File: src/rtl/stepper_move_ctrl.sv
// Stepper move controller: accepts counted moves over valid/ready, paces each
// step with a period timer, rotates the two-phase-on coil pattern and tracks
// absolute position. Coils and position hold between moves.
module stepper_move_ctrl #(
  parameter int unsigned CNT_W = 16,
  parameter int unsigned PER_W = 16,
  parameter int unsigned POS_W = 24
) (
  input  logic             clk,
  input  logic             rst,
  input  logic             cmd_valid,
  output logic             cmd_ready,
  input  logic             cmd_dir,
  input  logic [CNT_W-1:0] cmd_steps,
  input  logic [PER_W-1:0] cmd_period,
  input  logic             abort,
  output logic             busy,
  output logic             done,
  output logic             aborted,
  output logic [POS_W-1:0] position,
  output logic [3:0]       d_out
);

  localparam logic [3:0] D_RESET = 4'b1001;

  typedef enum logic [1:0] {
    S_IDLE = 2'd0,
    S_RUN  = 2'd1,
    S_DONE = 2'd2
  } state_t;

  state_t           r_state;
  logic             r_dir;
  logic [CNT_W-1:0] r_remaining;
  logic [PER_W-1:0] r_period;
  logic [PER_W-1:0] r_timer;
  logic             r_busy;
  logic             r_done;
  logic             r_aborted;
  logic [POS_W-1:0] r_position;
  logic [3:0]       r_d_out;

  logic             w_accept;
  logic [PER_W-1:0] w_period_eff;
  logic             w_step;
  logic             w_last;
  logic [3:0]       w_d_next;
  logic [POS_W-1:0] w_pos_next;

  // Handshake, period clamp and per-step next values
  assign cmd_ready    = (r_state == S_IDLE);
  assign w_accept     = cmd_valid && cmd_ready;
  assign w_period_eff = (cmd_period == '0) ? PER_W'(1) : cmd_period;
  assign w_step       = (r_timer == '0);
  assign w_last       = (r_remaining == CNT_W'(1));
  assign w_d_next     = r_dir ? {r_d_out[2:0], r_d_out[3]} : {r_d_out[0], r_d_out[3:1]};
  assign w_pos_next   = r_dir ? (r_position + POS_W'(1)) : (r_position - POS_W'(1));

  assign busy     = r_busy;
  assign done     = r_done;
  assign aborted  = r_aborted;
  assign position = r_position;
  assign d_out    = r_d_out;

  // Move FSM: command latch, step pacing, coil rotation and position tracking
  always_ff @(posedge clk) begin
    if (rst) begin
      r_state     <= S_IDLE;
      r_dir       <= 1'b0;
      r_remaining <= '0;
      r_period    <= PER_W'(1);
      r_timer     <= '0;
      r_busy      <= 1'b0;
      r_done      <= 1'b0;
      r_aborted   <= 1'b0;
      r_position  <= '0;
      r_d_out     <= D_RESET;
    end else begin
      case (r_state)
        S_IDLE: begin
          r_done    <= 1'b0;
          r_aborted <= 1'b0;
          if (w_accept) begin
            r_dir       <= cmd_dir;
            r_period    <= w_period_eff;
            r_remaining <= cmd_steps;
            r_timer     <= w_period_eff - PER_W'(1);
            if (cmd_steps == '0) begin
              r_state <= S_DONE;
              r_done  <= 1'b1;
            end else begin
              r_state <= S_RUN;
              r_busy  <= 1'b1;
            end
          end
        end

        S_RUN: begin
          if (w_step) begin
            r_d_out     <= w_d_next;
            r_position  <= w_pos_next;
            r_remaining <= r_remaining - CNT_W'(1);
            r_timer     <= r_period - PER_W'(1);
          end else begin
            r_timer <= r_timer - PER_W'(1);
          end
          // Completing the final step wins over a coincident abort
          if (w_step && w_last) begin
            r_state   <= S_DONE;
            r_busy    <= 1'b0;
            r_done    <= 1'b1;
            r_aborted <= 1'b0;
          end else if (abort) begin
            r_state   <= S_DONE;
            r_busy    <= 1'b0;
            r_done    <= 1'b1;
            r_aborted <= 1'b1;
          end
        end

        S_DONE: begin
          r_state   <= S_IDLE;
          r_done    <= 1'b0;
          r_aborted <= 1'b0;
        end

        default: begin
          r_state <= S_IDLE;
          r_busy  <= 1'b0;
          r_done  <= 1'b0;
        end
      endcase
    end
  end

endmodule
File: config.mk
export PLATFORM = ihp-sg13g2
export DESIGN_NAME = stepper_move_ctrl
export DESIGN_NICKNAME = d
export VERILOG_FILES = /design/src/rtl/stepper_move_ctrl.sv
export SDC_FILE = /design/constraint.sdc
export NUM_CORES = 1
export LEC_CHECK = 0
export ABC_AREA = 0
export BUFFER_PORTS_ARGS = -buffer_cell sg13g2_buf_2
export CORE_ASPECT_RATIO = 0.8
export CORE_MARGIN = 25
export CORE_UTILIZATION = 35
export DETAILED_ROUTE_END_ITERATION = 12
export GPL_TIMING_DRIVEN = 0
export PLACE_DENSITY = 0.58
export SLEW_MARGIN = 10
export SYNTH_ARGS = -nofsm -noshare
export SYNTH_HDL_FRONTEND = slang
export SYNTH_SLANG_ARGS = --single-unit
File: constraint.sdc
create_clock -name clk -period 3.61 [get_ports clk]
set_input_delay 0.5415 -clock clk [delete_from_list [all_inputs] [get_ports clk]]
set_output_delay 0.5415 -clock clk [all_outputs]
set_load 0.02 [all_outputs]
==> flow_summary.yaml, run 1 <==
status:
  status: "finished with violations"
  violations: "max-fanout violations"
placement:
  dp_hpwl_um: 20000
  place_ws_ps: 1430
  placedCellCount: 850
  placement.io_buffers: 67
  place_area_um2: 11100
  gp_congestion: 0.523
global_routing:
  use_metal3: 0.135
  grt_pass1_vias: 5495
  grt-ovfl-total: 0
  use_metal2: 0.154
  grt_use_metal4: 0
  track_usage: 0.0718
  grt_max_degree: 17
  grt-busiest-layer: "Metal2"
  grt_pass1_wl_um: 37800
  antenna_found_initial: 0
clocking:
  clkSlewWorstSetupHoldPaths_ps: 30
  cts_sinks: 82
  cts_made_buffers: 17
  h-tree-depth: 4
  cts_root_buf: "buf_8"
  cts-resized-gates: 0
  insertion_delay_ps: 300
  cts_setup_buffers: 0
  clock_path_buffers: 2
  cts_tree: "built"
  ctsHoldBuffers: 0
critical_path:
  crit_buf_inv: 4
  cpLargestDelayFamily: "simple AND/OR/NAND/NOR gates"
  crit_required_ps: 3790
  slowest_delay_ps: 360
  path_max_fanout: 8
  crit_slowest_cell: "nand4_1"
  endpoint_kind: "flop"
  crit_chain: "nor4_2 > nand4_1 > nor3_2 > buf_8 > buf_1 > buf_2 > buf_1 > o21ai_1 > xor2_1 > nor2_1"
  critPathLaunchType: "flop"
  critPathKind: "reg -> reg"
  crit_top_cell: "buf_1"
  critical_path_arrival_ps: 2420
power_and_ir_drop:
  ir_worst_vdd_mv: 6.02
  powerDensity_nw_per_um2: 223
  p_leak_nw: 959
logic_synthesis:
  yosysTopAreaCell: "dfrbpq_1"
  yosys.area.top_type_share: 0.419
  netlist_top_cells_area: "dfrbpq_1 (42%), nor2_1 (6.1%), nand2_1 (5.9%)"
  synthCells: 666
  syn-cell-area_um2: 9600
  synth_cell_type_count: 34
  synth-seq-area-share: 0.419
  ys_ff_latch: 82
  syn_area_per_cell_um2: 14.4
  ys_warn_count: 1
routing:
  via_per_inst: 5.95
  drt_iter0_drc: 276
  postRouteAntennaNets: 0
  wl_per_cell_um: 28.3
  drt_wl_total_um: 24900
  drt-pass1-iter-count: 4
  dr_total_vias: 5243
  remaining_drc_errors: 0
finish:
  fin_cells: 881
  final_cell_mix: "dfrbpq_1 (82), tiehi (82), nor2_1 (81)"
  areaGrowthSynthToFinish_pct: 23.8
  num_antenna_cells: 0
  final_area_um2: 11900
  drive_gt1_frac: 0.116
  final_nets: 906
timing:
  layout_min_cycle_time_ps: 2240
  setup_slack_ps: 1370
  tightest_slew_ps: 476
  rsz0062_at_grt: "false"
  maxSlewHeadroom: 0.810
  drv_fanout: 1
  finalSetupViolations: 0
  fin_crit_sh: 0.620
  finalMaxSlewViolations: 0
  hold_viol: 0
  tns_ps: 0
  finClkSkew_ps: 9.16
  fmax_mhz: 447
die:
  start_util: 0.363
  row_count: 38
  tap_cells: 0
  fp.dieW_um: 235
  ios: 69
  core_um2: 26500
  dieHeight_um: 198
  dieArea_um2: 46600
flow_run:
  maxCapViolCount: 0
worst_hold_path:
  hold_class: "reg -> reg"
## worst register-to-register path: stages, from the launching register on
cell      delay, ps
dfrbpq_1        220
nor4_2          330
nand4_1         360
nor3_2          170
buf_8           120
buf_1           230
buf_2           170
buf_1           200
o21ai_1         130
xor2_1          120
nor2_1           60
## cell type report
cell class	instances	area, µm²
buffer	53	426
inverter	12	65.3
multi-input combinational	518	5080
fill	1676	14600
clock buffer	17	749
clock inverter	14	76.2
tie	82	595
sequential	82	4020
timing repair buffer	103	869
## worst paths after layout
path	from	endpoint	slack (ps)	cells after the start
worst max-delay path	r_timer[8]	position[14]	1370	10
worst min-delay path	r_period[11]	r_period[11]	300	2
worst max register to register	r_timer[8]	position[14]	1370	10
worst min register to register	r_period[11]	r_period[11]	300	2
## Yosys cell counts
| cell | number |
|---|---|
| nor2b_1 | 10 |
| nand3b_1 | 2 |
| inv_1 | 12 |
| nand3_1 | 27 |
| or4_1 | 3 |
| nor2_2 | 1 |
| a21o_1 | 9 |
| nor4_1 | 21 |
| buf_4 | 1 |
| nor2_1 | 81 |
| nor3_1 | 24 |
| mux2_1 | 17 |
| buf_2 | 10 |
| o21ai_1 | 53 |
| nor3_2 | 2 |
| nand2b_1 | 10 |
| buf_8 | 1 |
| nand4_1 | 12 |
| xor2_1 | 13 |
| a221oi_1 | 9 |
| or3_1 | 4 |
| a21oi_1 | 60 |
| and4_1 | 10 |
| and2_1 | 16 |
| nand2_1 | 78 |
| a22oi_1 | 16 |
| tiehi | 1 |
| buf_1 | 41 |
| a21oi_2 | 1 |
| and3_1 | 9 |
| or2_1 | 9 |
| dfrbpq_1 | 82 |
| xnor2_1 | 19 |
| nor4_2 | 2 |
## per-layer routing
metal	vias up	wire length [µm]
Metal1	2739	-
Metal4	0	717
Metal2	2390	11300
Metal5	-	0
Metal3	114	12900
## cell families after synthesis
| group | after synthesis | share of synthesized area |
|---|---|---|
| other | 1 | 0.000756 |
| buffers and inverters | 65 | 0.0512 |
| xor gates and xnor gates | 32 | 0.0484 |
| and+or+nand+nor | 321 | 0.297 |
| muxes | 17 | 0.0321 |
| DFF | 82 | 0.419 |
| AOI/OAI and AO/OA | 148 | 0.152 |
## through the flow
stage          power (mW)  utilization  hold slack (ps)
2_1_floorplan        1.54            -              276
3_3_place_gp         1.64        0.408              290
3_5_place_dp         1.66        0.418              290
4_1_cts              2.67        0.449              298
5_1_grt              2.75        0.449              318
6_report             2.65        0.449              298
## power by group
| group | switching [mW] | internal, mW | total [mW] |
|---|---|---|---|
| Combinational | 0.210 | 0.124 | 0.334 |
| Sequential | 0.0307 | 1.29 | 1.32 |
| Clock | 0.320 | 0.675 | 0.996 |
## sequential cells by signal (all words and copies together), names as in the netlist
register,flops
aborted,1
busy,1
d_out,4
done,1
position,24
r_dir,1
r_period,16
r_remaining,16
r_state,2
r_timer,16
Note: power is estimated with default switching activity, not from simulation.
==> run 2, diff against run 1 <==
--- a/config.mk
+++ b/config.mk
@@ -5,7 +5,7 @@
 export SDC_FILE = /design/constraint.sdc
 export NUM_CORES = 1
 export LEC_CHECK = 0
-export ABC_AREA = 0
+export ABC_AREA = 1
 export BUFFER_PORTS_ARGS = -buffer_cell sg13g2_buf_2
 export CORE_ASPECT_RATIO = 0.8
 export CORE_MARGIN = 25
==> constraint.sdc (replaced) <==
create_clock -name clk -period 2.1 [get_ports clk]
set_input_delay 0.315 -clock clk [delete_from_list [all_inputs] [get_ports clk]]
set_output_delay 0.315 -clock clk [all_outputs]
set_load 0.02 [all_outputs]
==> run 2 against run 1 <==
  * Final area up 3.2%
  * Total power up 72%
  * Routed wire length down 10%
  * The flow still finishes with violations (max-fanout violations)
  * Critical endpoint is now r_timer[12]
  * Area after synthesis down 0.49%
  * Final cell count up 8.3%
  * Utilization up 1.5 points
  * Combinational power up 69%
  * Sequential share of layout area down 0.82 points
  * Global-route usage down 0.67 points
==> flow_summary.yaml, run 2 <==
critical_path:
  cpLargestDelayFamily: "simple AND/OR/NAND/NOR gates"
  crit_chain: "nor2_1 > nand2_2 > nor2_2 > nand3_1 > buf_8 > inv_4 > buf_4 > buf_4 > a221oi_1 > nand4_1 > buf_2 > nor3_2 > nand3_1 > buf_1 > buf_1 > buf_1 > nor2_2 > nor2_1 > nor2_1 > a22oi_1"
  reg2reg_from: "r_timer[1]"
  critical_path_arrival_ps: 2160
  crit_buf_inv: 8
  endpoint_kind: "flop"
  crit_required_ps: 2260
  slowest_delay_ps: 200
  critPathLaunchType: "flop"
  r2r_setup_slack_ps: 100
  path_max_fanout: 8
  critPathKind: "reg -> reg"
  crit_start: "r_timer[1]"
  rr_endpoint: "r_timer[12]"
  crit_slowest_cell: "dfrbpq_1"
  reg2reg_depth: 20
clocking:
  insertion_delay_ps: 290
  clkSlewWorstSetupHoldPaths_ps: 30
  h-tree-depth: 4
  cts_root_buf: "buf_8"
  cts_made_buffers: 17
  cts_tree: "built"
  clock_path_buffers: 2
  cts_sinks: 82
routing:
  drt_wl_total_um: 22400
  wl_per_cell_um: 23.5
  drt_iter0_drc: 270
  drt-pass1-iter-count: 4
  postRouteAntennaNets: 0
  via_per_inst: 5.48
  dr_total_vias: 5226
  remaining_drc_errors: 0
logic_synthesis:
  ys_warn_count: 1
  ys_ff_latch: 82
  synth-simple-area-share: 0.214
  synth-xor-area-share: 0.0669
  syn_area_per_cell_um2: 13.4
  yosysTopAreaCell: "dfrbpq_1"
  synth_cell_type_count: 31
  synth.most_common_cell: "o21ai_1"
  synthCells: 712
  synth_mux_area_frac: 0
  synth-seq-area-share: 0.421
  yosys.area.top_type_share: 0.421
  syn-cell-area_um2: 9550
  synth_ff_type: "dfrbpq_1"
  synth_comb_area_leader: "compound AO/OA/AOI/OAI gates"
  synth_compound_area_frac: 0.217
  yosys-top-cells-count: "o21ai_1 (98), nor2_1 (91), nand2_1 (85)"
  netlist_top_cells_area: "dfrbpq_1 (42%), o21ai_1 (9.3%), a21oi_1 (7.3%)"
global_routing:
  antenna_found_initial: 0
  grt-ovfl-total: 0
  grt_max_degree: 17
  track_usage: 0.0651
  grt_pass1_vias: 5339
  grt_pass1_wl_um: 34700
worst_hold_path:
  min_to: "r_period[4]"
  hp-start: "cmd_period[4]"
  holdPathStages: 3
  hold_class: "in -> reg"
timing:
  maxSlewHeadroom: 0.880
  rsz0062_at_grt: "true"
  finalSetupViolations: 0
  fmax_mhz: 499
  fin_crit_sh: 0.954
  tns_ps: 0
  tightest_slew_ps: 302
  finClkSkew_ps: 3.45
  hold_viol: 0
  drv_fanout: 1
  layout_min_cycle_time_ps: 2000
  finalMaxSlewViolations: 0
status:
  status: "finished with violations"
  violations: "max-fanout violations"
power_and_ir_drop:
  p_leak_nw: 936
  powerDensity_nw_per_um2: 372
  ir_worst_vdd_mv: 16.3
flow_run:
  maxCapViolCount: 0
placement:
  placement.io_buffers: 67
  place_area_um2: 11000
  placedCellCount: 896
  gp_congestion: 0.502
  dp_hpwl_um: 17600
die:
  row_count: 38
  ios: 69
  tap_cells: 0
  dieHeight_um: 198
  fp.dieW_um: 235
  start_util: 0.362
  core_um2: 26400
  dieArea_um2: 46400
finish:
  final_common_cell: "o21ai_1"
  fill_cells: 1675
  final_nets: 979
  num_antenna_cells: 0
  final_cell_mix: "o21ai_1 (98), inv_1 (94), nor2_1 (85)"
  fin_cells: 954
  areaGrowthSynthToFinish_pct: 28.3
  largest_reg_flops: 24
  final_area_um2: 12300
  post-route-util: 0.464
  drive_gt1_frac: 0.158
## run 2: cell count changes after synthesis, moves of 13 or more
cell,before,now
mux2_1,17,0
xnor2_1,19,34
o21ai_1,53,98
and2_1,16,3
nor3_1,24,4
inv_1,12,82
a21oi_1,60,77
nor4_1,21,2
## run 2: final cells by class
type,instances,area (µm²),area share
Buffer,35,294,0.0240
Clock buffer,17,749,0.0611
Clock inverter,14,76.2,0.00622
Inverter,85,483,0.0394
Multi-Input combinational cell,509,4830,0.394
Sequential cell,82,4040,0.330
Tie cell,82,595,0.0485
Timing Repair Buffer,130,1190,0.0968
## run 2: cell families (layout without fill, tap and decap cells)
group                     Yosys count  after routing
DFF                                82             82
buffers and inverters             120            281
other                               1             82
and+or+nand+nor                   252            252
xor gates and xnor gates           44             44
AOI/OAI and AO/OA                 213            213
## run 2: worst max path at each step
stage / slack, ps / end / cells after the start
finish: 100 / r_timer[12] / 20
global route: -50 / r_timer[15] / 19
CTS: -1 / r_timer[15] / 19
detailed placement: -530 / r_timer[15] / 17
global placement: -330 / r_timer[15] / 14
floorplan: 150 / r_timer[15] / 16
## run 2: repair_timing
item	CTS	global route
resized for setup	12	42
setup buffers	11	16
endpoints found under the setup margin	22	23
gates cloned	0	0
hold buffers	0	0
pin swaps	6	11
## run 2: power breakdown
group	internal (mW)	switching [mW]
logic	0.216	0.347
clock network	1.16	0.542
registers	2.25	0.0481
total	3.62	0.937
## run 2: stage by stage
stage	worst slack [ps]	hold slack [ps]	power (mW)
floorplan	152	266	2.65
global placement	-335	281	2.79
detailed placement	-533	287	2.82
CTS	-1.44	177	4.55
global route	-54.2	202	4.73
finish	97.6	213	4.56
## run 2: metal layers
metal,vias up,routed length (µm),GRT usage
Metal5,-,0,0
Metal4,0,408,0.000565
Metal3,78,10900,0.117
Metal2,2316,11000,0.146
Metal1,2832,-,-
## run 2: worst min-delay path: stages
cell	delay, ps
buf_2	60
inv_1	50
a21oi_1	50
==> run 3, diff against run 2 <==
--- a/config.mk
+++ b/config.mk
@@ -7,7 +7,6 @@
 export LEC_CHECK = 0
 export ABC_AREA = 1
 export BUFFER_PORTS_ARGS = -buffer_cell sg13g2_buf_2
-export CORE_ASPECT_RATIO = 0.8
 export CORE_MARGIN = 25
 export CORE_UTILIZATION = 35
 export DETAILED_ROUTE_END_ITERATION = 12
==> run 3 against run 2 <==
  * The flow still finishes with violations (max-fanout violations)
  * Fmax shrank 0.46%
  * Sequential cell count is the same
  * Via count shrank 2.1%
  * Die area shrank 0.22%
  * Clock power hardly changed
  * Critical endpoint is now r_timer[15]
==> flow_summary.yaml, run 3 (synthesis gave the netlist of run 2 again) <==
power_and_ir_drop:
  p_total_mw: 4.54
  powerDensity_nw_per_um2: 372
  ir_worst_vdd_mv: 10.2
  p_leak_nw: 963
finish:
  drive_gt1_frac: 0.159
  final_area_um2: 12200
  final_cell_mix: "o21ai_1 (98), inv_1 (92), nor2_1 (83)"
  areaGrowthSynthToFinish_pct: 27.7
  multi_input_area_um2: 4810
  num_antenna_cells: 0
  fin_cells: 945
  fill_cells: 1697
  seqCellArea_um2: 4040
  final_nets: 970
  final_common_cell: "o21ai_1"
  largest_reg_flops: 24
clocking:
  cts_sinks: 82
  h-tree-depth: 4
  insertion_delay_ps: 300
  cts_made_buffers: 17
  cts_root_buf: "buf_8"
  clkSlewWorstSetupHoldPaths_ps: 30
  cts_tree: "built"
  clock_path_buffers: 2
timing:
  setup_slack_ps: 88.4
  tightest_slew_ps: 378
  tns_ps: 0
  finalSetupViolations: 0
  fin_crit_sh: 0.958
  hold_viol: 0
  maxSlewHeadroom: 0.849
  finClkSkew_ps: 5.29
  fmax_mhz: 497
  drv_fanout: 1
  layout_min_cycle_time_ps: 2010
  finalMaxSlewViolations: 0
critical_path:
  endpoint_kind: "flop"
  critPathLaunchType: "flop"
  r2r_setup_slack_ps: 90
  rr_endpoint: "r_timer[15]"
  crit_required_ps: 2280
  critPathKind: "reg -> reg"
  reg2reg_from: "r_state[0]"
  path_max_fanout: 5
  critical_path_arrival_ps: 2190
  reg2reg_depth: 18
routing:
  drt_wl_total_um: 22100
  remaining_drc_errors: 0
  drt-pass1-iter-count: 4
  postRouteAntennaNets: 0
  dr_total_vias: 5114
  wl_per_cell_um: 23.4
  via_per_inst: 5.41
  drt_iter0_drc: 233
placement:
  dp_hpwl_um: 17400
  place_ws_ps: -489
  placement.io_buffers: 67
  place_area_um2: 11000
  placedCellCount: 896
  gp_congestion: 0.484
worst_hold_path:
  hp-start: "cmd_period[10]"
  holdPathStages: 3
  min_to: "r_period[10]"
  hold_class: "in -> reg"
die:
  start_util: 0.357
  dieHeight_um: 215
  tap_cells: 0
  core_um2: 26800
  fp.dieW_um: 215
  row_count: 43
  dieArea_um2: 46300
  ios: 69
global_routing:
  grt-ovfl-total: 0
  grt_pass1_vias: 5283
  track_usage: 0.0662
  antenna_found_initial: 0
  grt_max_degree: 17
  grt_pass1_wl_um: 34700
status:
  violations: "max-fanout violations"
  status: "finished with violations"
flow_run:
  maxCapViolCount: 0
==> run 3: worst max path at each step <==
| stage | slack, ps | start | end | cells after the start |
|---|---|---|---|---|
| CTS | 10 | r_dir | position[22] | 23 |
| finish | 90 | r_state[0] | r_timer[15] | 18 |
| floorplan | 150 | r_state[0] | r_timer[15] | 16 |
| global route | -10 | r_dir | position[22] | 23 |
| global placement | -320 | r_state[0] | r_timer[15] | 14 |
| detailed placement | -490 | r_state[0] | r_timer[15] | 17 |
==> run 3: critical path: stages, from the launching register on <==
cell and delay [ps]:
dfrbpq_2 210, inv_4 40, nor2_2 120, buf_8 120, nor2b_1 30, a21o_1 110, a21oi_2 80, nand2_2 100
nor3_2 110, nand4_1 100, buf_2 110, nor3_2 100, nand3_1 130, nor3_2 180, nand3_1 120, nand2b_1 60
nand2_1 50, nor2b_1 80, nor2_2 40
==> run 3: layout make-up <==
type	instances	area share
plain buffers	35	0.0259
clock buffers	17	0.0614
clock inverters	14	0.00625
inverters	85	0.0399
multi-input cells	509	0.395
flip-flops and latches	82	0.331
tie cells	82	0.0488
repair buffers	121	0.0922
==> run 3: layer usage <==
layer	wire length, µm	vias up	GRT usage	share of wire
Metal1	-	2813	-	-
Metal3	9690	75	0.108	0.44
Metal5	0	-	0	0
Metal2	11700	2226	0.162	0.53
Metal4	643	0	0	0.029
==> run 3: metrics by stage <==
step	util	hold slack, ps
after floorplan	-	266
after global placement	0.402	277
after detailed placement	0.411	282
after CTS	0.448	185
after global routing	0.456	188
final	0.456	223
==> run 3: timing repair <==
action / 4_1_cts / 5_1_grt
resized for setup: 19 / 43
pin swaps: 6 / 13
hold buffers: 0 / 0
setup buffers: 11 / 8
setup endpoints to repair: 41 / 27
==> run 3: power breakdown <==
| group | total [mW] | switching (mW) | internal, mW |
|---|---|---|---|
| logic | 0.544 | 0.334 | 0.210 |
| registers | 2.29 | 0.0483 | 2.24 |
| clock network | 1.71 | 0.547 | 1.16 |
